The PDK used here is IHP SG13G2 with a modified .lib file: the timing, capacitance and power values were changed, while the .lef, .gds and wire RC files are unchanged. All results below are for the modified .lib, and differ from what the original PDK gives.

**src/rtl/serdes_epcs3_link_ctrl.sv**
```systemverilog
`default_nettype none
// ============================================================================
// Module  : serdes_epcs3_link_ctrl
// Brief   : Power-down/reset sequencing and link supervision for SERDES_IF
//           EPCS lane 3. Optional counters: SERDES_EPCS3_LINK_STATS_EN.
// Revision: 1.0 - initial release
// ============================================================================
module serdes_epcs3_link_ctrl #(
  parameter int RESET_CYCLES     = 16,
  parameter int READY_TIMEOUT    = 65535,
  parameter int SETTLE_CYCLES    = 32,
  parameter int IDLE_LOSS_CYCLES = 1024,
  parameter int MAX_RETRIES      = 3
) (
  input  logic        APB_S_PCLK,
  input  logic        APB_S_PRESET_N,
  input  logic        link_en,
  input  logic        EPCS_3_READY,
  input  logic        EPCS_3_TX_CLK_STABLE,
  input  logic        EPCS_3_RX_IDLE,
  output logic        EPCS_3_PWRDN,
  output logic        EPCS_3_RESET_N,
  output logic        EPCS_3_TX_VAL,
  output logic        link_up,
  output logic        link_fail,
`ifdef SERDES_EPCS3_LINK_STATS_EN
  output logic [15:0] link_loss_cnt,
  output logic [15:0] timeout_cnt,
`endif
  output logic [2:0]  state
);

  localparam int CNT_W = 16;

  localparam logic [CNT_W-1:0] c_rst_last    = CNT_W'(RESET_CYCLES - 1);
  localparam logic [CNT_W-1:0] c_tmo_last    = CNT_W'(READY_TIMEOUT - 1);
  localparam logic [CNT_W-1:0] c_settle_last = CNT_W'(SETTLE_CYCLES - 1);
  localparam logic [CNT_W-1:0] c_idle_last   = CNT_W'(IDLE_LOSS_CYCLES - 1);
  localparam logic [3:0]       c_max_retries = 4'(MAX_RETRIES);

  typedef enum logic [2:0] {
    S_OFF      = 3'd0,
    S_RST      = 3'd1,
    S_WAIT_RDY = 3'd2,
    S_SETTLE   = 3'd3,
    S_UP       = 3'd4,
    S_RETRY    = 3'd5,
    S_FAIL     = 3'd6,
    S_BAD      = 3'd7
  } state_t;

  state_t           state_q, state_d;
  logic [CNT_W-1:0] cnt_q, cnt_d;
  logic [3:0]       retry_q, retry_d;
  logic [2:0]       sync1_q, sync2_q;
  logic             pwrdn_q, pwrdn_d;
  logic             rstn_q, rstn_d;
  logic             txval_q, txval_d;
  logic             up_q, up_d;
  logic             fail_q, fail_d;

  logic             w_ready_s, w_stable_s, w_idle_s, w_lane_ok;

  // Bit 0 READY, bit 1 TX_CLK_STABLE, bit 2 RX_IDLE.
  always_ff @(posedge APB_S_PCLK or negedge APB_S_PRESET_N) begin
    if (!APB_S_PRESET_N) begin
      sync1_q <= '0;
      sync2_q <= '0;
    end else begin
      sync1_q <= {EPCS_3_RX_IDLE, EPCS_3_TX_CLK_STABLE, EPCS_3_READY};
      sync2_q <= sync1_q;
    end
  end

  assign w_ready_s  = sync2_q[0];
  assign w_stable_s = sync2_q[1];
  assign w_idle_s   = sync2_q[2];
  assign w_lane_ok  = w_ready_s & w_stable_s;

  always_comb begin
    state_d = state_q;
    if (!link_en) begin
      state_d = S_OFF;
    end else begin
      case (state_q)
        S_OFF:      state_d = S_RST;
        S_RST:      if (cnt_q == c_rst_last) state_d = S_WAIT_RDY;
        S_WAIT_RDY: begin
          // Lane coming ready beats a simultaneous timeout.
          if (w_lane_ok)                state_d = S_SETTLE;
          else if (cnt_q == c_tmo_last) state_d = S_RETRY;
        end
        S_SETTLE: begin
          if (!w_lane_ok)                  state_d = S_RETRY;
          else if (cnt_q == c_settle_last) state_d = S_UP;
        end
        S_UP: begin
          if (!w_lane_ok)                             state_d = S_RETRY;
          else if (w_idle_s && (cnt_q == c_idle_last)) state_d = S_RETRY;
        end
        S_RETRY: begin
          if ((retry_q + 4'd1) == c_max_retries) state_d = S_FAIL;
          else                                   state_d = S_RST;
        end
        S_FAIL:  state_d = S_FAIL;
        default: state_d = S_OFF;
      endcase
    end
  end

  // One shared timer; in UP it doubles as the saturating RX idle run length.
  always_comb begin
    cnt_d = '0;
    if (state_d == state_q) begin
      case (state_q)
        S_RST, S_WAIT_RDY, S_SETTLE: cnt_d = cnt_q + 16'd1;
        S_UP: begin
          if (w_idle_s) cnt_d = (cnt_q == '1) ? cnt_q : cnt_q + 16'd1;
        end
        default: cnt_d = '0;
      endcase
    end
  end

  always_comb begin
    retry_d = retry_q;
    if (!link_en) begin
      retry_d = '0;
    end else if ((state_d == S_UP) && (state_q != S_UP)) begin
      retry_d = '0;
    end else if (state_q == S_RETRY) begin
      retry_d = retry_q + 4'd1;
    end
  end

  always_comb begin
    pwrdn_d = 1'b0;
    rstn_d  = 1'b0;
    txval_d = 1'b0;
    up_d    = 1'b0;
    fail_d  = 1'b0;
    case (state_d)
      S_OFF:                pwrdn_d = 1'b1;
      S_RST:                rstn_d  = 1'b0;
      S_WAIT_RDY, S_SETTLE: rstn_d  = 1'b1;
      S_UP: begin
        rstn_d  = 1'b1;
        txval_d = 1'b1;
        up_d    = 1'b1;
      end
      S_RETRY:              rstn_d  = 1'b0;
      S_FAIL: begin
        pwrdn_d = 1'b1;
        fail_d  = 1'b1;
      end
      default:              pwrdn_d = 1'b1;
    endcase
  end

  always_ff @(posedge APB_S_PCLK or negedge APB_S_PRESET_N) begin
    if (!APB_S_PRESET_N) begin
      state_q <= S_OFF;
      cnt_q   <= '0;
      retry_q <= '0;
      pwrdn_q <= 1'b1;
      rstn_q  <= 1'b0;
      txval_q <= 1'b0;
      up_q    <= 1'b0;
      fail_q  <= 1'b0;
    end else begin
      state_q <= state_d;
      cnt_q   <= cnt_d;
      retry_q <= retry_d;
      pwrdn_q <= pwrdn_d;
      rstn_q  <= rstn_d;
      txval_q <= txval_d;
      up_q    <= up_d;
      fail_q  <= fail_d;
    end
  end

  assign EPCS_3_PWRDN   = pwrdn_q;
  assign EPCS_3_RESET_N = rstn_q;
  assign EPCS_3_TX_VAL  = txval_q;
  assign link_up        = up_q;
  assign link_fail      = fail_q;
  assign state          = state_q;

`ifdef SERDES_EPCS3_LINK_STATS_EN
  logic [15:0] loss_q, tmo_q;
  logic        w_loss_evt, w_tmo_evt;

  assign w_loss_evt = (state_q == S_UP) && (state_d == S_RETRY);
  assign w_tmo_evt  = (state_q == S_WAIT_RDY) && (state_d == S_RETRY);

  always_ff @(posedge APB_S_PCLK or negedge APB_S_PRESET_N) begin
    if (!APB_S_PRESET_N) begin
      loss_q <= '0;
      tmo_q  <= '0;
    end else begin
      if (w_loss_evt && (loss_q != 16'hFFFF)) loss_q <= loss_q + 16'd1;
      if (w_tmo_evt && (tmo_q != 16'hFFFF))   tmo_q  <= tmo_q + 16'd1;
    end
  end

  assign link_loss_cnt = loss_q;
  assign timeout_cnt   = tmo_q;
`else
  // Statistics counters not built.
`endif

endmodule
`default_nettype wire

```
**config.mk**
```make
export PLATFORM = ihp-sg13g2
export DESIGN_NAME = serdes_epcs3_link_ctrl
export DESIGN_NICKNAME = d
export VERILOG_FILES = /design/src/rtl/serdes_epcs3_link_ctrl.sv
export SDC_FILE = /design/constraint.sdc
export NUM_CORES = 1
export LEC_CHECK = 0
export ABC_AREA = 1
export BUFFER_PORTS_ARGS = -buffer_cell sg13g2_buf_2
export CELL_PAD_IN_SITES_DETAIL_PLACEMENT = 0
export CELL_PAD_IN_SITES_GLOBAL_PLACEMENT = 1
export CORE_ASPECT_RATIO = 0.7
export CORE_MARGIN = 22
export CORE_UTILIZATION = 45
export CTS_CLUSTER_SIZE = 6
export DETAILED_ROUTE_END_ITERATION = 7
export LIB_FILES = /design/modified/sg13g2_stdcell_typ_1p20V_25C.lib
export PLACE_DENSITY = 0.87
export SYNTH_ARGS = -nofsm -noshare
export SYNTH_HDL_FRONTEND = slang
export SYNTH_SLANG_ARGS = --single-unit
```
**constraint.sdc**
```tcl
create_clock -name APB_S_PCLK -period 1.45 [get_ports APB_S_PCLK]
set_input_delay 0.0725 -clock APB_S_PCLK [delete_from_list [all_inputs] [get_ports APB_S_PCLK]]
set_output_delay 0.0725 -clock APB_S_PCLK [all_outputs]
set_load 0.03 [all_outputs]
```
**ihp-sg13g2_excerpts/config.mk**
```make
# Some lines of ihp-sg13g2/config.mk
# The design's config.mk overrides what is set with ?=.
export DONT_USE_CELLS += \
sg13g2_lgcp_1 \
sg13g2_sighold \
sg13g2_slgcp_1 \
sg13g2_dfrbp_2
export CORE_MARGIN ?= 17.5
export PLACE_DENSITY ?= 0.65
export MIN_ROUTING_LAYER    ?= Metal2
export MAX_ROUTING_LAYER    ?= Metal5
```
**ihp-sg13g2_excerpts/tech.lef**
```lef
# Some lines of ihp-sg13g2/lef/sg13g2_tech.lef
LAYER Metal1
  TYPE ROUTING ;
  DIRECTION HORIZONTAL ;
  PITCH 0.42 ;
  WIDTH 0.16 ;
END Metal1
LAYER Metal2
  TYPE ROUTING ;
  DIRECTION VERTICAL ;
  PITCH 0.48 ;
  WIDTH 0.20 ;
END Metal2
LAYER Metal3
  TYPE ROUTING ;
  DIRECTION HORIZONTAL ;
  PITCH 0.42 ;
  WIDTH 0.20 ;
END Metal3
LAYER Metal4
  TYPE ROUTING ;
  DIRECTION VERTICAL ;
  PITCH 0.48 ;
  WIDTH 0.20 ;
END Metal4
LAYER Metal5
  TYPE ROUTING ;
  DIRECTION HORIZONTAL ;
  PITCH 0.42 ;
  WIDTH 0.20 ;
END Metal5
# Some lines of ihp-sg13g2/lef/sg13g2_stdcell.lef
SITE CoreSite
  CLASS CORE ;
  SIZE 0.48 BY 3.78 ;
END CoreSite
```
**ihp-sg13g2_excerpts/setRC.tcl**
```tcl
# Some lines of ihp-sg13g2/setRC.tcl
# kohm/um and pF/um, for estimates until the routed wires are extracted.
set_layer_rc -layer Metal2 -resistance 2.53519E-03 -capacitance 1.69121E-04
set_layer_rc -layer Metal3 -resistance 1.54329E-03 -capacitance 1.82832E-04
set_layer_rc -layer Metal4 -resistance 6.31424E-04 -capacitance 1.66454E-04
set_layer_rc -layer Metal5 -resistance 6.84051E-04 -capacitance 8.57431E-05
set_wire_rc -signal -resistance 2.07259E-03 -capacitance 1.73072E-04
set_wire_rc -clock -resistance 2.48603E-03 -capacitance 1.44812E-04
```
**ihp-sg13g2_excerpts/modified/cells.lib**
```liberty
/* modified .lib: these are not the original PDK's values */
/* Excerpt of the modified library that the flow read. It holds, for a selection of cell families,
   the type with the most instances after synthesis (run 1). It also covers part of the worst setup
   path after layout (run 1). Some of that path's arcs have their delay table, with only the index
   points near the path's slews and loads. Further tables are examples, with their first few index
   points only. Other cells, attributes and tables are omitted. */
/* /design/modified/sg13g2_stdcell_typ_1p20V_25C.lib (modified) */
library (sg13g2_stdcell_typ_1p20V_25C) {
  delay_model : table_lookup;
  capacitive_load_unit (1,pf);
  leakage_power_unit : "1pW";
  time_unit : "1ns";
  voltage_unit : "1V";
  input_threshold_pct_fall : 50;
  input_threshold_pct_rise : 50;
  nom_voltage : 1.2;
  output_threshold_pct_fall : 50;
  output_threshold_pct_rise : 50;
  slew_lower_threshold_pct_fall : 20;
  slew_lower_threshold_pct_rise : 20;
  slew_upper_threshold_pct_fall : 80;
  slew_upper_threshold_pct_rise : 80;
  power_lut_template (POWER_7x7ds1) {
    variable_1 : input_transition_time;
    variable_2 : total_output_net_capacitance;
  }
  lu_table_template (TIMING_DELAY_7x7ds1) {
    variable_1 : input_net_transition;
    variable_2 : total_output_net_capacitance;
  }
  power_lut_template (passive_POWER_7x1ds1) {
    variable_1 : input_transition_time;
  }
  cell (sg13g2_a21oi_1) {
    area : 9.072;
    cell_leakage_power : 176.295;
    pin (Y) {
      direction : "output";
      function : "!((A1*A2)+B1)";
      timing () {
        related_pin : "A1";
        timing_sense : negative_unate;
        timing_type : combinational;
        cell_rise (TIMING_DELAY_7x7ds1) {
          index_1 ("0.0186, 0.0966, 0.174");
          index_2 ("0.001, 0.0234");
          values ( \
            "0.0403428, 0.153685", \
            "0.0624771, 0.181599", \
            "0.0745935, 0.205069" \
          );
        }
      }
    }
    pin (A1) {
      direction : "input";
      capacitance : 0.00247141;
    }
    pin (A2) {
      direction : "input";
      capacitance : 0.00250058;
    }
    pin (B1) {
      direction : "input";
      capacitance : 0.0023602;
    }
  }
  cell (sg13g2_buf_1) {
    area : 7.2576;
    cell_leakage_power : 115.833;
    pin (X) {
      direction : "output";
      function : "A";
      timing () {
        related_pin : "A";
        timing_sense : positive_unate;
        timing_type : combinational;
        cell_fall (TIMING_DELAY_7x7ds1) {
          index_1 ("0.0966, 0.174, 0.3294, 0.6408");
          index_2 ("0.0234, 0.039");
          values ( \
            "0.0923884, 0.115105", \
            "0.106252, 0.129039", \
            "0.126483, 0.149209", \
            "0.154227, 0.176976" \
          );
        }
      }
    }
    pin (A) {
      direction : "input";
      capacitance : 0.00217285;
    }
  }
  cell (sg13g2_dfrbpq_1) {
    area : 48.9888;
    cell_leakage_power : 372.677;
    pin (Q) {
      direction : "output";
      function : "IQ";
      timing () {
        related_pin : "CLK";
        timing_sense : non_unate;
        timing_type : rising_edge;
        cell_rise (TIMING_DELAY_7x7ds1) {
          index_1 ("0.0186, 0.0966");
          index_2 ("0.001, 0.0234");
          values ( \
            "0.0953503, 0.135149", \
            "0.118269, 0.158418" \
          );
        }
      }
    }
    pin (CLK) {
      direction : "input";
      capacitance : 0.00240962;
      internal_power () {
        rise_power (passive_POWER_7x1ds1) {
          index_1 ("0.0186, 0.0966, 0.174");
          values ( \
            "0.00872697, 0.0084218, 0.00844265" \
          );
        }
      }
    }
    pin (D) {
      direction : "input";
      capacitance : 0.00123507;
    }
    pin (RESET_B) {
      direction : "input";
      capacitance : 0.00442539;
    }
    ff (IQ,IQN) {
      clear : "RESET_B'";
      clocked_on : "CLK";
      next_state : "D";
    }
  }
  cell (sg13g2_inv_1) {
    area : 5.4432;
    cell_leakage_power : 63.6332;
    pin (Y) {
      direction : "output";
      function : "!(A)";
      internal_power () {
        related_pin : "A";
        rise_power (POWER_7x7ds1) {
          index_1 ("0.0186, 0.0966, 0.174");
          index_2 ("0.001, 0.0234");
          values ( \
            "0.0013058, 0.00167918", \
            "0.00130541, 0.00147133", \
            "0.0014632, 0.00142343" \
          );
        }
      }
    }
    pin (A) {
      direction : "input";
      capacitance : 0.00318287;
    }
  }
  cell (sg13g2_inv_4) {
    area : 10.8864;
    pin (Y) {
      direction : "output";
      function : "!(A)";
      timing () {
        related_pin : "A";
        timing_sense : negative_unate;
        timing_type : combinational;
        cell_rise (TIMING_DELAY_7x7ds1) {
          index_1 ("0.0186, 0.0966, 0.174");
          index_2 ("0.001, 0.0936, 0.156");
          values ( \
            "0.0157074, 0.079345, 0.120147", \
            "0.029202, 0.119215, 0.161595", \
            "0.0356926, 0.15072, 0.198194" \
          );
        }
      }
    }
    pin (A) {
      direction : "input";
      capacitance : 0.0124554;
    }
  }
  cell (sg13g2_nand2_1) {
    area : 7.2576;
    cell_leakage_power : 116.181;
    pin (Y) {
      direction : "output";
      function : "!(A*B)";
      timing () {
        related_pin : "A";
        timing_sense : negative_unate;
        timing_type : combinational;
        cell_fall (TIMING_DELAY_7x7ds1) {
          index_1 ("0.0186, 0.0966");
          index_2 ("0.001, 0.0234");
          values ( \
            "0.0156776, 0.0645538", \
            "0.0275242, 0.0861115" \
          );
        }
      }
      internal_power () {
        related_pin : "B";
        rise_power (POWER_7x7ds1) {
          index_1 ("0.0186, 0.0966");
          index_2 ("0.001, 0.0234, 0.039");
          values ( \
            "0.00187979, 0.00202197, 0.00199818", \
            "0.00173278, 0.00189078, 0.00189579" \
          );
        }
      }
    }
    pin (A) {
      direction : "input";
      capacitance : 0.0023376;
    }
    pin (B) {
      direction : "input";
      capacitance : 0.00241228;
    }
  }
  cell (sg13g2_nand3_1) {
    area : 9.072;
    pin (Y) {
      direction : "output";
      function : "!(A*B*C)";
      timing () {
        related_pin : "A";
        timing_sense : negative_unate;
        timing_type : combinational;
        cell_fall (TIMING_DELAY_7x7ds1) {
          index_1 ("0.0186, 0.0966");
          index_2 ("0.0234, 0.039, 0.0648");
          values ( \
            "0.0937264, 0.142119, 0.221995", \
            "0.112882, 0.16155, 0.241616" \
          );
        }
      }
    }
    pin (A) {
      direction : "input";
      capacitance : 0.00233261;
    }
    pin (B) {
      direction : "input";
      capacitance : 0.00243769;
    }
    pin (C) {
      direction : "input";
      capacitance : 0.00241313;
    }
  }
  cell (sg13g2_nand4_1) {
    area : 10.8864;
    pin (Y) {
      direction : "output";
      function : "!(A*B*C*D)";
      timing () {
        related_pin : "C";
        timing_sense : negative_unate;
        timing_type : combinational;
        cell_fall (TIMING_DELAY_7x7ds1) {
          index_1 ("0.0186, 0.0966");
          index_2 ("0.001, 0.0234, 0.039");
          values ( \
            "0.0411786, 0.133699, 0.197403", \
            "0.0545168, 0.149293, 0.213214" \
          );
        }
      }
    }
    pin (A) {
      direction : "input";
      capacitance : 0.00232553;
    }
    pin (B) {
      direction : "input";
      capacitance : 0.00243838;
    }
    pin (C) {
      direction : "input";
      capacitance : 0.00245355;
    }
    pin (D) {
      direction : "input";
      capacitance : 0.00242947;
    }
  }
  cell (sg13g2_nor2_1) {
    area : 7.2576;
    cell_leakage_power : 123.556;
    pin (Y) {
      direction : "output";
      function : "!(A+B)";
      timing () {
        related_pin : "B";
        timing_sense : negative_unate;
        timing_type : combinational;
        cell_rise (TIMING_DELAY_7x7ds1) {
          index_1 ("0.0186, 0.0966");
          index_2 ("0.001, 0.0234, 0.039");
          values ( \
            "0.0326082, 0.154453, 0.237339", \
            "0.0536528, 0.186933, 0.269911" \
          );
        }
      }
    }
    pin (A) {
      direction : "input";
      capacitance : 0.00252376;
    }
    pin (B) {
      direction : "input";
      capacitance : 0.00242282;
    }
  }
  cell (sg13g2_o21ai_1) {
    area : 9.072;
    cell_leakage_power : 98.7792;
    pin (Y) {
      direction : "output";
      function : "!((A1+A2)*B1)";
      timing () {
        related_pin : "A1";
        timing_sense : negative_unate;
        timing_type : combinational;
        cell_rise (TIMING_DELAY_7x7ds1) {
          index_1 ("0.0186, 0.0966, 0.174");
          index_2 ("0.001, 0.0234");
          values ( \
            "0.0574837, 0.192319", \
            "0.0819995, 0.220188", \
            "0.0979402, 0.244038" \
          );
        }
      }
    }
    pin (A1) {
      direction : "input";
      capacitance : 0.003911;
    }
    pin (A2) {
      direction : "input";
      capacitance : 0.0038751;
    }
    pin (B1) {
      direction : "input";
      capacitance : 0.00372317;
    }
  }
  cell (sg13g2_xnor2_1) {
    area : 14.5152;
    cell_leakage_power : 206.453;
    pin (Y) {
      direction : "output";
      function : "!(A^B)";
      timing () {
        related_pin : "A";
        timing_sense : non_unate;
        timing_type : combinational;
        cell_rise (TIMING_DELAY_7x7ds1) {
          index_1 ("0.0186, 0.0966");
          index_2 ("0.001, 0.0234, 0.039");
          values ( \
            "0.0375333, 0.128626, 0.190679", \
            "0.0565371, 0.150822, 0.213127" \
          );
        }
      }
    }
    pin (A) {
      direction : "input";
      capacitance : 0.00528448;
    }
    pin (B) {
      direction : "input";
      capacitance : 0.00478301;
    }
  }
}
```
Results with the modified .lib:
Yosys cells after proc, flatten, opt, wreduce, memory -nomap -nowiden
Index checks and enable logic that the tools add are counted.

Bits in registers: 33. Input bits: 6. Output and inout bits: 8.

$add $sub $neg: 2. Reduce and logical (&&, ||, !) cells: 6. Bitwise logic cells: 1. Multiplexer cells: 21. Equality and inequality tests: 22.

Operators with widths (number): two-way mux 16 bit (3); equality test 16 bit (second input constant) (2); one-hot mux 16 bit (2 select lines) (1); two-way mux 3 bit (9); one-hot mux 3 bit (7 select lines) (1); equality test 3 bit (second input constant) (6); adder 16 x 1 -> 16 bit (second input constant) (1); equality test 16 x 10 -> 1 bit (second input constant) (1); equality test 16 x 4 -> 1 bit (second input constant) (1); equality test 16 x 5 -> 1 bit (second input constant) (1); equality test 3 x 2 -> 1 bit (second input constant) (4); two-way mux 4 bit (3); equality test 3 x 1 -> 1 bit (second input constant) (2); OR reduction 3 bit (2); OR reduction 5 bit (1); adder 4 x 1 -> 4 bit (second input constant) (1); equality test 4 x 2 -> 1 bit (second input constant) (1); two-way mux 1 bit (4); inequality test 4 bit (second input constant) (1); equality test 3 bit (1); zero test 3 bit (1); inequality test 3 x 1 -> 1 bit (second input constant) (1); inequality test 3 bit (second input constant) (1); logical AND 1 bit (2); bitwise AND 1 bit (1).

Longest topological paths before layout
Gate-level depths: netlist (run 1).

Depth after elaboration: 10. Gate-level depth with buffers: 17. Mapped depth without buffers: 15.

Worst setup path before layout (run 1)
OpenSTA, ideal clock, no wires.

Path kind: reg2reg. Start: register state_q[1], in the netlist state[1]. End: register cnt_q[14]. Library setup time: 0.069 ns. Stages on the path, launching flop included: 17. Buffers on the path: 2. Data arrival time: 0.752 ns. Setup slack: 0.630 ns. Cells stage by stage: dfrbpq_1 > inv_1 > nand2_1 > inv_1 > nand2_1 > nor2_1 > nor2_1 > nand4_1 > nand2_2 > nand2_1 > nand2_1 > nand2_2 > inv_4 > nand3_1 > buf_4 > buf_8 > nand2_2.

Word-level cells in the longest chain between the ends: 6. Elaborated cells on any way between the ends: 21.

Ends and longest elaborated chain: start: declaration (RTL line 52) `state_t state_q, state_d;`; start signal: assignment (RTL line 171) `state_q <= state_d;`; two-way mux 3 bit (on tied branches) (RTL line 99, 91, 95); two-way mux 3 bit (on tied branches) (RTL line 98, 90, 94); one-hot mux 3 bit (7 select lines) (RTL line 85) `case (state_q)`; two-way mux 3 bit (RTL line 82) `if (!link_en) begin`; equality test 3 bit (RTL line 114) `if (state_d == state_q) begin`; inequality test 4 bit (no line) / two-way mux 16 bit (equally long branches); end signal: assignment (RTL line 172) `cnt_q <= cnt_d;`; end: declaration (RTL line 53) `logic [CNT_W-1:0] cnt_q, cnt_d;`.

Several ways; a longest one is shown, not always the timed one. A chain may end at the register's enable or synchronous reset.

Final worst setup path (run 1)
Start: register state_q[1], in the netlist state[1]. End: register cnt_q[11].

The elaborated chain is that of the path after synthesis.

Use of the excerpt's cells after synthesis (run 1)
Instances and area: nand2_1 (number 63, total area 457.2 sq um); inv_1 (number 37, total area 201.4 sq um); dfrbpq_1 (number 33, total area 1616.6 sq um); nand3_1 (number 23, total area 208.7 sq um); nand4_1 (number 22, total area 239.5 sq um); xnor2_1 (number 13, total area 188.7 sq um); nor2_1 (number 11, total area 79.8 sq um); buf_1 (number 4, total area 29.0 sq um); inv_4 (number 2, total area 21.8 sq um); a21oi_1 (number 1, total area 9.1 sq um); o21ai_1 (number 1, total area 9.1 sq um); types not in the excerpt (12) (number 46, total area 499.0 sq um); total (number 256, total area 3559.9 sq um).

Slew, load and delay along the final worst setup path (run 1)
With extracted wires. A load is pins plus wire; the timer also models wire resistance, so a delay can differ from the table's value at that load.

Path kind: reg2reg. Clock arrival at the launching flip-flop: 0.1344 ns.

Arc by arc: dfrbpq_1 (arc CLK->Q, edge in and out rise->rise, input wire delay 0.0000 ns, slew at the input 0.0270 ns, fanout 5, load 0.0232 pF, arc delay 0.1372 ns); inv_1 (arc A->Y, edge in and out rise->fall, input wire delay 0.0001 ns, slew at the input 0.0612 ns, fanout 5, load 0.0199 pF, arc delay 0.0814 ns); nand2_1 (arc A->Y, edge in and out fall->rise, input wire delay 0.0002 ns, slew at the input 0.0710 ns, fanout 1, load 0.0036 pF, arc delay 0.0239 ns); inv_1 (arc A->Y, edge in and out rise->fall, input wire delay 0.0000 ns, slew at the input 0.0185 ns, fanout 4, load 0.0123 pF, arc delay 0.0434 ns); nand2_1 (arc A->Y, edge in and out fall->rise, input wire delay 0.0001 ns, slew at the input 0.0400 ns, fanout 2, load 0.0097 pF, arc delay 0.0290 ns); nor2_1 (arc A->Y, edge in and out rise->fall, input wire delay 0.0000 ns, slew at the input 0.0307 ns, fanout 1, load 0.0031 pF, arc delay 0.0316 ns); nor2_1 (arc B->Y, edge in and out fall->rise, input wire delay 0.0000 ns, slew at the input 0.0208 ns, fanout 1, load 0.0071 pF, arc delay 0.0664 ns); nand4_1 (arc C->Y, edge in and out rise->fall, input wire delay 0.0001 ns, slew at the input 0.0689 ns, fanout 4, load 0.0196 pF, arc delay 0.1278 ns); nand2_2 (arc A->Y, edge in and out fall->rise, input wire delay 0.0003 ns, slew at the input 0.1256 ns, fanout 4, load 0.0171 pF, arc delay 0.0401 ns); nand2_1 (arc A->Y, edge in and out rise->fall, input wire delay 0.0001 ns, slew at the input 0.0319 ns, fanout 1, load 0.0029 pF, arc delay 0.0221 ns); nand2_1 (arc A->Y, edge in and out fall->rise, input wire delay 0.0000 ns, slew at the input 0.0188 ns, fanout 1, load 0.0054 pF, arc delay 0.0184 ns); nand2_2 (arc A->Y, edge in and out rise->fall, input wire delay 0.0000 ns, slew at the input 0.0188 ns, fanout 1, load 0.0127 pF, arc delay 0.0278 ns); inv_4 (arc A->Y, edge in and out fall->rise, input wire delay 0.0001 ns, slew at the input 0.0249 ns, fanout 7, load 0.0277 pF, arc delay 0.0356 ns); nand3_1 (arc A->Y, edge in and out rise->fall, input wire delay 0.0005 ns, slew at the input 0.0333 ns, fanout 8, load 0.0464 pF, arc delay 0.1683 ns); buf_1 (arc A->X, edge in and out fall->fall, input wire delay 0.0005 ns, slew at the input 0.2041 ns, fanout 8, load 0.0348 pF, arc delay 0.1266 ns); nand2_1 (arc B->Y, edge in and out fall->rise, input wire delay 0.0004 ns, slew at the input 0.0745 ns, fanout 1, load 0.0028 pF, arc delay 0.0265 ns).

Data arrival time: 1.1428 ns. Data required time: 1.5152 ns. Setup slack: 0.3724 ns.

Results with the modified .lib:
==> flow_results.org, run 1 <==
** Run status
- The flow ran to the end, and the final reports show no timing, DRC or antenna violations.

** Cells and area
- Of the cells placed in the final design, the portion with a size suffix greater than 1 is 18.03%.
- Compared with the post-synthesis result, the final layout area differs by 10.65%.
- Post-Route Utilization :: 51.70%
- The number of antenna diodes in the final layout is 0.
- For this run, the post-layout net count is 295.
- Commonest cells after routing, fill and taps aside :: sg13g2_nand2_1 (63), sg13g2_inv_1 (37), sg13g2_dfrbpq_1 (33)
- Most common cell after layout, fill and taps aside :: sg13g2_nand2_1
- Number of fillers in the final layout :: 457

** CTS
- In this run the number of H-tree levels came out at 3.
- After clock tree synthesis, the clock-pin slew on the worst setup and hold paths is 0.03 ns.
- Count of hold buffers inserted by post-cts repair :: 3
- Number of buffers created by CTS :: 9
- The tree is rooted in a sg13g2_buf_4.
- Clock sink count :: 33
- Clk buf depth :: 2
- Number of gates given a new drive strength after cts :: 0
- Latest clock arrival within the worst-skew pair :: 0.14 ns
- Setup fix buffers added after clock tree synthesis :: 0
- TritonCTS clock tree :: built

** Critical path
- The critical path in this run is classified as reg -> reg.
- The endpoint identified for the worst register-to-register timing path is cnt_q[11].
- For the worst setup path, the data arrival time is 1.14 ns.
- FF-to-FF Start :: state[1]
- R2R cell count :: 15
- Kind of launch point of the worst setup path :: register
- Required time worst endpoint :: 1.52 ns
- STA classifies the critical path endpoint as a register.
- Setup slack on the worst flop-to-flop path :: 0.37 ns
- Max Fanout on Critical Path :: 8

** Logic synthesis
- Flops & latches, synth :: 33
- The largest total area in the synthesized netlist belongs to sg13g2_dfrbpq_1.
- After synthesis, the mean cell area works out to 13.91 um^2.
- Yosys Warn Count :: 1
- After synthesis, the largest area contributor takes up 45.41% of total cell area.
- Number of standard cells after synthesis :: 256
- Measured against the total synthesized area, the mux share comes to 0%.
- After synthesis, the largest family of logic cells by area is simple AND/OR/NAND/NOR gates.
- Count of distinct cell types in the synthesized netlist :: 23
- Mapped Nets :: 262
- Synth top area cells :: sg13g2_dfrbpq_1 (45%), sg13g2_nand2_1 (13%), sg13g2_nand4_1 (6.7%)
- Sequential fraction of the synthesis area :: 45.41%
- Prevailing post-synth register cell :: sg13g2_dfrbpq_1
- Summing the areas of all xor and xnor instances in the mapped netlist gives 6.524% of the synthesized area.
- Summing the areas of all and, or, nand and nor instances in the mapped netlist gives 38.33% of the synthesized area.
- Area fraction in compound gates after synthesis :: 0.5097%
- Cell area after technology mapping :: 3560 um^2

** Routing
- For this block, the via count after detailed routing is 1641.
- The detailed router finished its first iteration with 46 violations.
- Before antenna repair, the detailed router went through 4 iterations.
- Wire length per cell after detailed routing :: 21.09 um
- Post-Route WL :: 6200 um
- Dividing the detail-routed via count by the number of cells gives 5.582.
- Number of DRC violations after detailed routing :: 0
- The count of nets left with antenna violations once routing finished came out at 0.

** STA
- Max-slew violation count :: 0
- Final clock period utilization by the worst path :: 74.32%
- The smallest clock period supported by the final layout is computed as 1.078 ns.
- Worst slew margin relative to its limit :: 91.86%
- For the pin with the worst max-slew slack, the measured transition is 0.2041 ns.
- The number of max-fanout violations in the final report was 0.
- For the final database, setup skew stands at 0.005363 ns.
- Setup Total Neg Slack :: 0 ns
- Setup repair after global routing missed its margin :: no
- Derived from the worst setup path, the maximum achievable clock frequency is 928.0 MHz.
- Setup violations remaining at the end of the flow were counted as 0.
- The total count of hold-check failures in the final report is 0.

** Power
- Of the total power, registers draw 62.1%.
- Combinational Power Share :: 4.7%
- Leakage power summed over all cells :: 335.8 nW
- Proportion of total power due to net switching :: 17.59%
- IR analysis of the VDD net gives a maximum drop of 14.02 mV.
- Share of power burned in the clock network :: 33.2%
- Reported net switching power :: 0.2800 mW
- In this run the power density over the cells is 404.1 nW/um^2.
- Cell internal power was estimated by the tool at 1.311 mW.

** Floorplan
- I/O pin cnt :: 14
- The die covers 17800 um^2.
- In this run the horizontal extent of the chip is 150.3 um.
- Core Footprint :: 7619 um^2
- TAP cells :: 0
- Initial Util :: 46.73%
- Standard-cell rows :: 19
- Vertical die dimension :: 118.4 um

** Place
- Detailed placement finished with a half-perimeter wire length of 4757 um.
- Quantity of I/O buffers inserted on ports :: 13
- At the end of routability-driven placement, the weighted congestion stood at 0.4705.

** Worst hold path
- Startpoint of the most critical hold path :: link_en
- Hold/Removal Path Class :: in -> reg
- Along the worst hold path, the cell count comes to 3.
- Capture endpoint of the worst hold path :: retry_q[2]

** GRT
- After global routing the overflow that remains totals 0.
- Entering global routing, the biggest net connects 9 pins.
- Global routing consumed, over all layers together, 5.086% of the routing resources.
- The initial antenna violation count was 0.
- Global-route wire length before repair :: 10040 um
- The number of global-route vias before repair was 1724.

** Flow run
- Number of maximum-capacitance violations :: 0
==> cells by family after synthesis <==
logic type,after synthesis
flops,33
xor+xnor,16
compound gates,2
simple gates,155
buf+inv,50
==> cell usage after synthesis, types with 4 or more instances <==
library cell / number
sg13g2_buf_1: 4
sg13g2_dfrbpq_1: 33
sg13g2_inv_1: 37
sg13g2_inv_2: 4
sg13g2_nand2_1: 63
sg13g2_nand2_2: 15
sg13g2_nand2b_1: 8
sg13g2_nand3_1: 23
sg13g2_nand3b_1: 5
sg13g2_nand4_1: 22
sg13g2_nor2_1: 11
sg13g2_xnor2_1: 13
==> final cells by class <==
cell class	count	area (um^2)	area share, %
clock buffer	16	194.1	4.929
sequential	33	1617	41.04
timing repair buffer	29	261.3	6.633
multi-input combinational	173	1615	41.00
inverter	43	252.2	6.403
==> power groups by stage <==
| stage | clock [mW] | combinational (mW) | sequential, mW |
|---|---|---|---|
| after detailed placement | 0 | 0.0698 | 0.995 |
| after floorplan | 0 | 0.0344 | 0.996 |
| final | 0.528 | 0.0752 | 0.989 |
| after global routing | 0.580 | 0.0839 | 0.989 |
| after global placement | 0 | 0.0679 | 0.995 |
| after CTS | 0.543 | 0.0752 | 0.988 |
==> stage by stage <==
stage                     hold WS (ns)  total power [mW]  cell area, um^2  setup slack [ns]  cells
after detailed placement        0.1108             1.065             3696            0.3843    275
final                          0.05339             1.592             3939            0.3724    294
after global placement          0.1108             1.063             3696            0.3968    275
after CTS                      0.04381             1.606             3939            0.3737    294
after floorplan                0.09216             1.031             3560            0.6297    256
after global routing           0.04421             1.653             3939            0.2796    294
==> critical path: stages (launching register included) <==
cell and delay [ns]:
sg13g2_dfrbpq_1 0.14, sg13g2_inv_1 0.08, sg13g2_nand2_1 0.02, sg13g2_inv_1 0.04, sg13g2_nand2_1 0.03, sg13g2_nor2_1 0.03, sg13g2_nor2_1 0.07, sg13g2_nand4_1 0.13
sg13g2_nand2_2 0.04, sg13g2_nand2_1 0.02, sg13g2_nand2_1 0.02, sg13g2_nand2_2 0.03, sg13g2_inv_4 0.04, sg13g2_nand3_1 0.17, sg13g2_buf_1 0.13, sg13g2_nand2_1 0.03
==> routing by layer <==
layer / wire length, um / track usage, % / share of wire, % / vias to the layer above
Metal1: - / - / - / 901
Metal2: 2984 / 11.24 / 48 / 721
Metal3: 3085 / 9.282 / 50 / 17
Metal4: 104 / 0 / 1.7 / 2
Metal5: 26 / 0 / 0.42 / -
==> sequential cells by signal, summed over array words and instances (netlist names) <==
register,cells
EPCS_3_RESET_N,1
link_fail,1
retry_q,4
cnt_q,16
link_up,1
sync2_q,3
sync1_q,3
EPCS_3_PWRDN,1
state,3
==> worst max-delay path by stage <==
stage           endpoint  startpoint
2_1_floorplan  cnt_q[14]    state[1]
3_3_place_gp   cnt_q[13]    state[1]
6_report       cnt_q[11]    state[1]
5_1_grt        cnt_q[11]    state[1]
3_5_place_dp   cnt_q[11]    state[1]
4_1_cts        cnt_q[11]    state[1]
(Power assumes the default switching activity.)
==> inputs of run 2 (changes only) <==
- ABC_AREA: 1 -> 0
- PLACE_DENSITY: 0.87 -> 0.84
- clock period: 1.45 -> 1.02 ns (I/O delays scaled with it)
Results with the modified .lib:
==> run 2 against run 1 <==
- flip-flop and latch count unchanged
- the flow now finishes with violations (negative setup slack)
- non-clock buffer count grew 74
- core utilization increased by 8.7 points
- largest cell class is now multi-input gates
- sequential share of layout area shrank 6.0 points
- critical endpoint is now cnt_q[7]
==> flow_results.org, run 2 <==
** Routing
- Total number of vias :: 1878
- Using the TritonRoute via totals, the vias-per-cell ratio works out to 5.924.
- Remaining number of nets flagged by the antenna check after routing :: 0
- Post-Route WL :: 7394 um
- The pre-antenna-repair detailed-routing pass consisted of 4 iterations.
- Wire length per cell after detailed routing :: 23.32 um
- Number of DRC violations after detailed routing :: 0
- Initial drt markers :: 110

** Place
- Weighted congestion reported at the end of routability-driven placement :: 0.4713
- Once detailed placement completed, the half-perimeter wirelength came to 5507 um.
- Before CTS, the worst setup slack after placement is -0.2870 ns.
- In this run the tool buffered the top-level ports with 13 buffer cells.

** CTS
- Clock slew at the register clock pins of the worst setup and hold paths :: 0.03 ns
- Clk buf depth :: 2
- Latest clock arrival within the worst-skew pair :: 0.14 ns
- The tree is rooted in a sg13g2_buf_4.
- The H-tree was split into 3 levels.
- The number of clock buffers added by TritonCTS is 9.
- TritonCTS built the clock tree.
- Clock sink count :: 33

** Logic synthesis
- The synthesized design spends more area on one cell type than any other, namely sg13g2_dfrbpq_1.
- After Yosys synthesis, and, or, nand and nor cells account for 30.92% of the synthesized area.
- Sequential elements use 45.02% of the synthesized area.
- For this run, the number of Yosys warnings is 1.
- Counting every instance in the synthesized netlist gives 210.
- Prevailing post-synth register cell :: sg13g2_dfrbpq_1
- Summing every instance area after synthesis gives 3591 um^2.
- Cell with the most instances after synthesis :: sg13g2_dfrbpq_1
- Of the total synthesized cell area, the portion taken by XOR and XNOR cells is 7.276%.
- The share of synthesized area in the top cell type comes to 45.02%.
- By area, the combinational part of the netlist is dominated by simple AND/OR/NAND/NOR gates.
- In this run the mean area of a mapped cell was 17.10 um^2.
- Post-synthesis mux area share :: 1.061%
- Flops & latches, synth :: 33
- Most frequent cells after synthesis :: sg13g2_dfrbpq_1 (33), sg13g2_a21oi_1 (18), sg13g2_nor3_1 (14)
- Count of distinct cell types in the synthesized netlist :: 35
- The synthesized netlist devotes 8.893% of its cell area to compound gates.
- Synth top area cells :: sg13g2_dfrbpq_1 (45%), sg13g2_nor4_2 (6.7%), sg13g2_a21oi_1 (4.5%)
- Counting every net in the synthesized netlist gives 216.

** Floorplan
- The flow inserted 0 tap cells.
- 14 I/O pins were placed.
- Initial Util :: 46.92%
- The floorplan has 19 rows.
- Area enclosed by the die boundary :: 17900 um^2
- Die extent in x :: 150.8 um
- Vertical die dimension :: 118.7 um
- The core region is 7653 um^2.

** STA
- Of the available clock period, the critical path in the final layout requires 126.1%.
- Setup violations remaining at the end of the flow were counted as 25.
- Fin. Hold Viols :: 0
- Timing-limited maximum frequency :: 777.8 MHz
- Worst hold slack across all endpoints :: 0.04667 ns
- Once routing completed, OpenROAD measured the worst setup slack at -0.2657 ns.
- Worst slew margin relative to its limit :: 91.54%
- Setup skew after layout :: 0.003515 ns
- Setup repair after global routing could not meet its margin everywhere.
- Max-slew violation count :: 0
- Counting I/O delays and the setup requirement, the final critical path takes 1.286 ns.
- The number of max-fanout violations in the final report was 0.
- Worst-margin pin slew :: 0.2120 ns

** Flow run
- Number of maximum-capacitance violations :: 0

** Critical path
- The largest individual stage delay along the critical path comes from the cell sg13g2_or4_2.
- Required time worst endpoint :: 1.07 ns
- Startpoint-to-endpoint class of the critical path :: reg -> reg
- The critical path crosses 11 cells after its start point.
- The signal on the critical path passes through or4_2 -> or4_1 -> buf_2 -> o21ai_1 -> and3_2 -> buf_2 -> a21o_1 -> a221oi_1 -> buf_2 -> buf_8 -> nor4_2.
- The critical path contains buffers and inverters numbering 4 combined.
- For the worst setup path, the data arrival time is 1.34 ns.
- Among cell families on the critical path, the largest total delay comes from simple AND/OR/NAND/NOR gates.
- Worst path most repeated cell :: sg13g2_buf_2
- R2R cell count :: 11
- Along the worst path, the maximum fanout reaches 8.
- On the worst path, the slowest cell contributes a delay of 0.25 ns.
- The worst setup path is captured at a register.
- STA classifies the critical path startpoint as a register.

** Worst hold path
- Count of cells along the worst hold path :: 2
- The min-delay analysis places its worst path in the category in -> reg.

** Power
- Leakage power summed over all cells :: 287.7 nW
- Across the VDD grid, the largest voltage drop is 2.888 mV.
- Pwr dens :: 488.6 nW/um^2

** Cells and area
- Number of fillers in the final layout :: 408
- Layout net count :: 318
- Cells fill 60.41% of the core in the end.
- The area growth from synthesis to layout is 28.75%.
- Largest registers in the final layout :: cnt_q: 16 flops, retry_q: 4 flops
- Leaving out fill and tap cells, the most frequent cell in the layout is sg13g2_buf_1.
- Ranked by flip-flop count, first place goes to cnt_q.
- Antenna diode count :: 0
- Number of flip-flops in the largest register :: 16
- Commonest cells after routing, fill and taps aside :: sg13g2_buf_1 (66), sg13g2_buf_2 (34), sg13g2_dfrbpq_1 (30)
- Fraction of layout cells with a size suffix above 1 :: 25.55%

** GRT
- Global-route wire length before repair :: 11430 um
- Combined global-route utilization of all metal layers :: 5.749%
- Global routing finished with a remaining overflow of 0.
- The number of global-route vias before repair came to 1956.
- Antenna violations before repair :: 0
- Entering global routing, the biggest net connects 9 pins.

** Run status
- The checks that failed: negative setup slack.
- The run finished, with violations left.
## run 2: cell types whose count changed in the layout (fill, tap and decap cells not counted), sizes merged, moves of 7 or more
| cell | delta |
|---|---|
| nor3 | +11 |
| o21ai | +7 |
| nand2 | -66 |
| buf | +74 |
| a21oi | +18 |
| inv | -31 |
| nand4 | -17 |
| nor4 | +24 |
| nand3 | -13 |
## run 2: worst register-to-register path, stage by stage, from the launching register on
cell and delay [ns]:
sg13g2_dfrbpq_1 0.11, sg13g2_or4_2 0.25, sg13g2_or4_1 0.20, sg13g2_buf_2 0.06, sg13g2_o21ai_1 0.08, sg13g2_and3_2 0.11
sg13g2_buf_2 0.05, sg13g2_a21o_1 0.07, sg13g2_a221oi_1 0.03, sg13g2_buf_2 0.08, sg13g2_buf_8 0.06, sg13g2_nor4_2 0.12
## run 2: per-stage QoR
stage	cell area, um^2	power (mW)	setup TNS (ns)	instances
2_1_floorplan	3602	1.465	-2.537	210
3_3_place_gp	4135	1.501	-4.832	286
3_5_place_dp	4135	1.503	-5.740	286
4_1_cts	4536	2.255	-4.645	311
5_1_grt	4623	2.325	-6.547	317
6_report	4623	2.259	-5.108	317
## run 2: cells by family after synthesis
family | count (synthesis)
buf+inv | 24
simple gates | 101
flops | 33
xor+xnor | 18
mux | 2
compound gates | 32
## run 2: timing repair
action | CTS | global route
gates resized for setup | 14 | 9
hold buffers | 3 | 0
pin swaps | 25 | 8
endpoints found under the setup margin | 25 | 26
hold endpoints to repair | 3 | 0
setup buffers | 7 | 7
## run 2: layout make-up
type | instances | area [um^2] | area share, %
inverters | 12 | 65.32 | 1.413
flip-flops and latches | 33 | 1622 | 35.09
clock buffers | 16 | 194.1 | 4.199
multi-input cells | 153 | 1831 | 39.60
repair buffers | 103 | 910.8 | 19.70
## run 2: where the power goes
group | internal [mW] | switching (mW) | total [mW]
Clock | 0.432 | 0.311 | 0.744
Combinational | 0.0500 | 0.0648 | 0.115
Sequential | 1.39 | 0.00713 | 1.40
Total | 1.88 | 0.383 | 2.26
## run 2: path summary, 6_finish.rpt
check,from,end,slack [ns]
max,cnt_q[5],cnt_q[7],-0.27
min,link_en,state[2],0.05
max reg2reg,cnt_q[5],cnt_q[7],-0.27
min reg2reg,sync1_q[0],sync2_q[0],0.11
max in group asynchronous,APB_S_PRESET_N,cnt_q[2],0.69
min in group asynchronous,APB_S_PRESET_N,cnt_q[12],0.06
## run 2: per-layer routing
| layer | GRT usage [%] | wire, um |
|---|---|---|
| Metal2 | 12.99 | 3777 |
| Metal5 | 0 | 0 |
| Metal3 | 10.17 | 3505 |
| Metal4 | 0.1299 | 111 |
==> inputs of run 3 (changes only) <==
- GPL_TIMING_DRIVEN: unset -> 0
Results with the modified .lib:
==> run 3 against run 2 <==
- the run still ends with negative setup slack unresolved
- clock skew decreased by 0.0014 ns
- sequential power is essentially flat
- via count fell by 7.6%
- setup slack worse by 0.10 ns
- clock-buffer cell count is the same
- critical path depth decreased by 1
==> flow_results.org, run 3 (same netlist as run 2, synthesis figures left out) <==
** CTS
- The tree built by TritonCTS fans out to 33 sinks.
- The H-tree generated during clock tree synthesis spans 3 levels.
- Master cell of the clock root buffer :: sg13g2_buf_4
- Number of buffers created by CTS :: 9
- Clock slew at the register clock pins of the worst setup and hold paths :: 0.02 ns
- Clk buf depth :: 2
- TritonCTS built the clock tree.
- Latest clock arrival within the worst-skew pair :: 0.14 ns

** Floorplan
- Area enclosed by the die boundary :: 17900 um^2
- TAP cells :: 0
- Standard-cell rows :: 19
- Once the floorplan was initialized, standard cells occupied 46.92% of the core.
- Die extent in x :: 150.8 um
- From bottom edge to top edge, the die measures 118.7 um.
- The region available for standard cell placement spans 7653 um^2.
- I/O pin cnt :: 14

** Place
- Weighted congestion reported at the end of routability-driven placement :: 0.4705
- Post-DP HPWL :: 5050 um
- Quantity of I/O buffers inserted on ports :: 13

** Cells and area
- Most common cell after layout, fill and taps aside :: sg13g2_dfrbpq_1
- Commonest cells after routing, fill and taps aside :: sg13g2_dfrbpq_1 (30), sg13g2_buf_2 (27), sg13g2_buf_1 (25)
- Register with the highest flop count :: cnt_q
- In the final layout, the registers with the most flip-flops are cnt_q: 16 flops, retry_q: 4 flops.
- Fill cells in the final layout number 422.
- Fraction of layout cells with a size suffix above 1 :: 28.94%
- The register with the most flip-flops in the layout has 16 of them.
- Relative to the synthesized area, the layout overhead comes to 21.88%.
- For this run, the post-layout net count is 274.
- Antenna diode count :: 0

** Routing
- Wire length per cell after detailed routing :: 26.43 um
- Total number of vias :: 1736
- The detail route stage leaves a number of antenna-violating nets equal to 0.
- The first detailed-routing pass ran for 4 iterations.
- After detailed routing, the number of remaining DRC violations is 0.
- After detailed routing, the wire length on Metal2 is 3560 um.
- Post-Route WL :: 7216 um
- Metal3 wire len :: 3505 um
- In this run, the number of DRC markers left after iteration 0 of detailed routing was 101.
- Via count normalized by instance count :: 6.359
- In the detailed route, the total length drawn on Metal4 is 137 um.

** Worst hold path
- The worst hold path terminates at state[2].
- Counting instances, the worst hold path has a depth of 2.
- In this run the most critical hold path is launched from link_en.
- Hold/Removal Path Class :: in -> reg

** Critical path
- Walking the worst path, the cells encountered are or4_2 -> or4_1 -> a221oi_1 -> and3_2 -> nor3_2 -> a221oi_1 -> buf_4 -> buf_16 -> buf_16 -> nor4_2.
- Max Fanout on Critical Path :: 8
- The endpoint identified for the worst register-to-register timing path is cnt_q[4].
- Worst path slowest cell :: sg13g2_or4_2
- R2R cell count :: 10
- The critical path is of the reg -> reg type.
- Worst Setup End Kind :: register
- Setup slack on the worst flop-to-flop path :: -0.37 ns
- Worst stage delay on the critical path :: 0.24 ns
- STA classifies the critical path startpoint as a register.
- Data on the critical path is required at its endpoint by 1.08 ns.
- FF-to-FF Start :: cnt_q[8]
- At the worst endpoint, the arrival time is 1.45 ns.

** STA
- At the pin with the least slew margin, the transition time is 0.2600 ns.
- Pins over their fanout limit :: 0
- Setup repair after global routing could not meet its margin everywhere.
- Setup skew after layout :: 0.002156 ns
- Fin. Hold Viols :: 0
- Final critical-path required period :: 1.385 ns
- Least setup slack across all paths after layout :: -0.3655 ns
- Across all hold checks on the routed design, the worst slack comes to 0.05410 ns.
- Max-slew violation count :: 0
- Setup violations remaining at the end of the flow were counted as 25.
- Timing-limited maximum frequency :: 721.8 MHz
- Final clock period utilization by the worst path :: 135.8%
- The worst pin sits at a relative slew slack of 89.63%.

** Power
- The completed layout was analyzed and its total power is 2.265 mW.
- IR analysis of the VDD net gives a maximum drop of 6.334 mV.
- Pwr dens :: 517.6 nW/um^2
- Leakage power summed over all cells :: 306.3 nW

** Flow run
- Across the run, the number of max-cap violations was 0.

** Run status
- The checks that failed: negative setup slack.
- Result of the run :: complete, but fails checks

** GRT
- Global-route wire length before repair :: 11280 um
- Total grt overflow :: 0
- The initial antenna violation count is 0.
- Largest net degree at the start of global routing :: 9
- In the global route stage, overall resource usage came out at 5.749%.
- The number of global-route vias before repair was 1806.
run 3: cell types whose count changed in the layout (fill, tap and decap cells not counted):
| cell | delta |
|---|---|
| sg13g2_buf_1 | -41 |
| sg13g2_buf_16 | +2 |
| sg13g2_buf_2 | -7 |
| sg13g2_buf_4 | +3 |
| sg13g2_buf_8 | -1 |
| sg13g2_nor3_1 | -2 |
| sg13g2_nor3_2 | +2 |
| sg13g2_nor4_1 | +1 |
| sg13g2_nor4_2 | -1 |
run 3: layout make-up:
type | count | area [um^2] | share of cell area (%)
Multi-Input combinational cell | 153 | 1834 | 41.92
Buffer | 12 | 185.1 | 4.229
Inverter | 12 | 65.32 | 1.493
Clock buffer | 16 | 194.1 | 4.436
Sequential cell | 33 | 1622 | 37.06
Timing Repair Buffer | 47 | 475.4 | 10.86
run 3: worst max-delay path: cells and delay by family, from the launching register on:
kind / cells / cell delay (ns)
AOI/OAI and AO/OA: 2 / 0.33
and+or+nand+nor: 5 / 0.67
DFF: 1 / 0.11
buffers and inverters: 3 / 0.19
run 3: repair_timing:
action / 4_1_cts / 5_1_grt
resized for setup: 20 / 4
setup buffers: 12 / 7
setup endpoints to repair: 25 / 26
cloned: 0 / 0
endpoints found under the hold margin: 3 / 0
hold buffers: 3 / 0
pin swaps: 12 / 12
run 3: worst max path at each step:
| stage | slack (ns) | to | from |
|---|---|---|---|
| finish | -0.37 | cnt_q[4] | cnt_q[8] |
| global placement | -0.33 | cnt_q[4] | cnt_q[15] |
| detailed placement | -0.52 | cnt_q[4] | cnt_q[15] |
| CTS | -0.33 | cnt_q[4] | cnt_q[7] |
| floorplan | -0.16 | cnt_q[0] | cnt_q[8] |
| global route | -0.41 | cnt_q[4] | cnt_q[8] |
run 3: where the power goes:
part / switching (mW) / total, mW / internal (mW)
logic: 0.0712 / 0.135 / 0.0638
clock network: 0.298 / 0.730 / 0.432
registers: 0.00712 / 1.40 / 1.39
run 3: metal layers:
metal   GRT usage [%]  vias up  part of all wire, %
Metal5              0        -                 0.18
Metal1              -      910                    -
Metal2          12.39      780                   49
Metal3          10.73       44                   49
Metal4              0        2                  1.9
run 3: metrics by stage:
stage	setup slack [ns]	setup TNS, ns	utilization [%]	cell area [um^2]	cells
6_report	-0.3655	-6.976	57.18	4376	273
5_1_grt	-0.4060	-8.041	57.18	4376	273
3_3_place_gp	-0.3329	-6.270	48.60	3720	223
2_1_floorplan	-0.1635	-2.537	-	3602	210
4_1_cts	-0.3252	-6.223	56.28	4307	268
3_5_place_dp	-0.5217	-7.932	49.93	3821	237
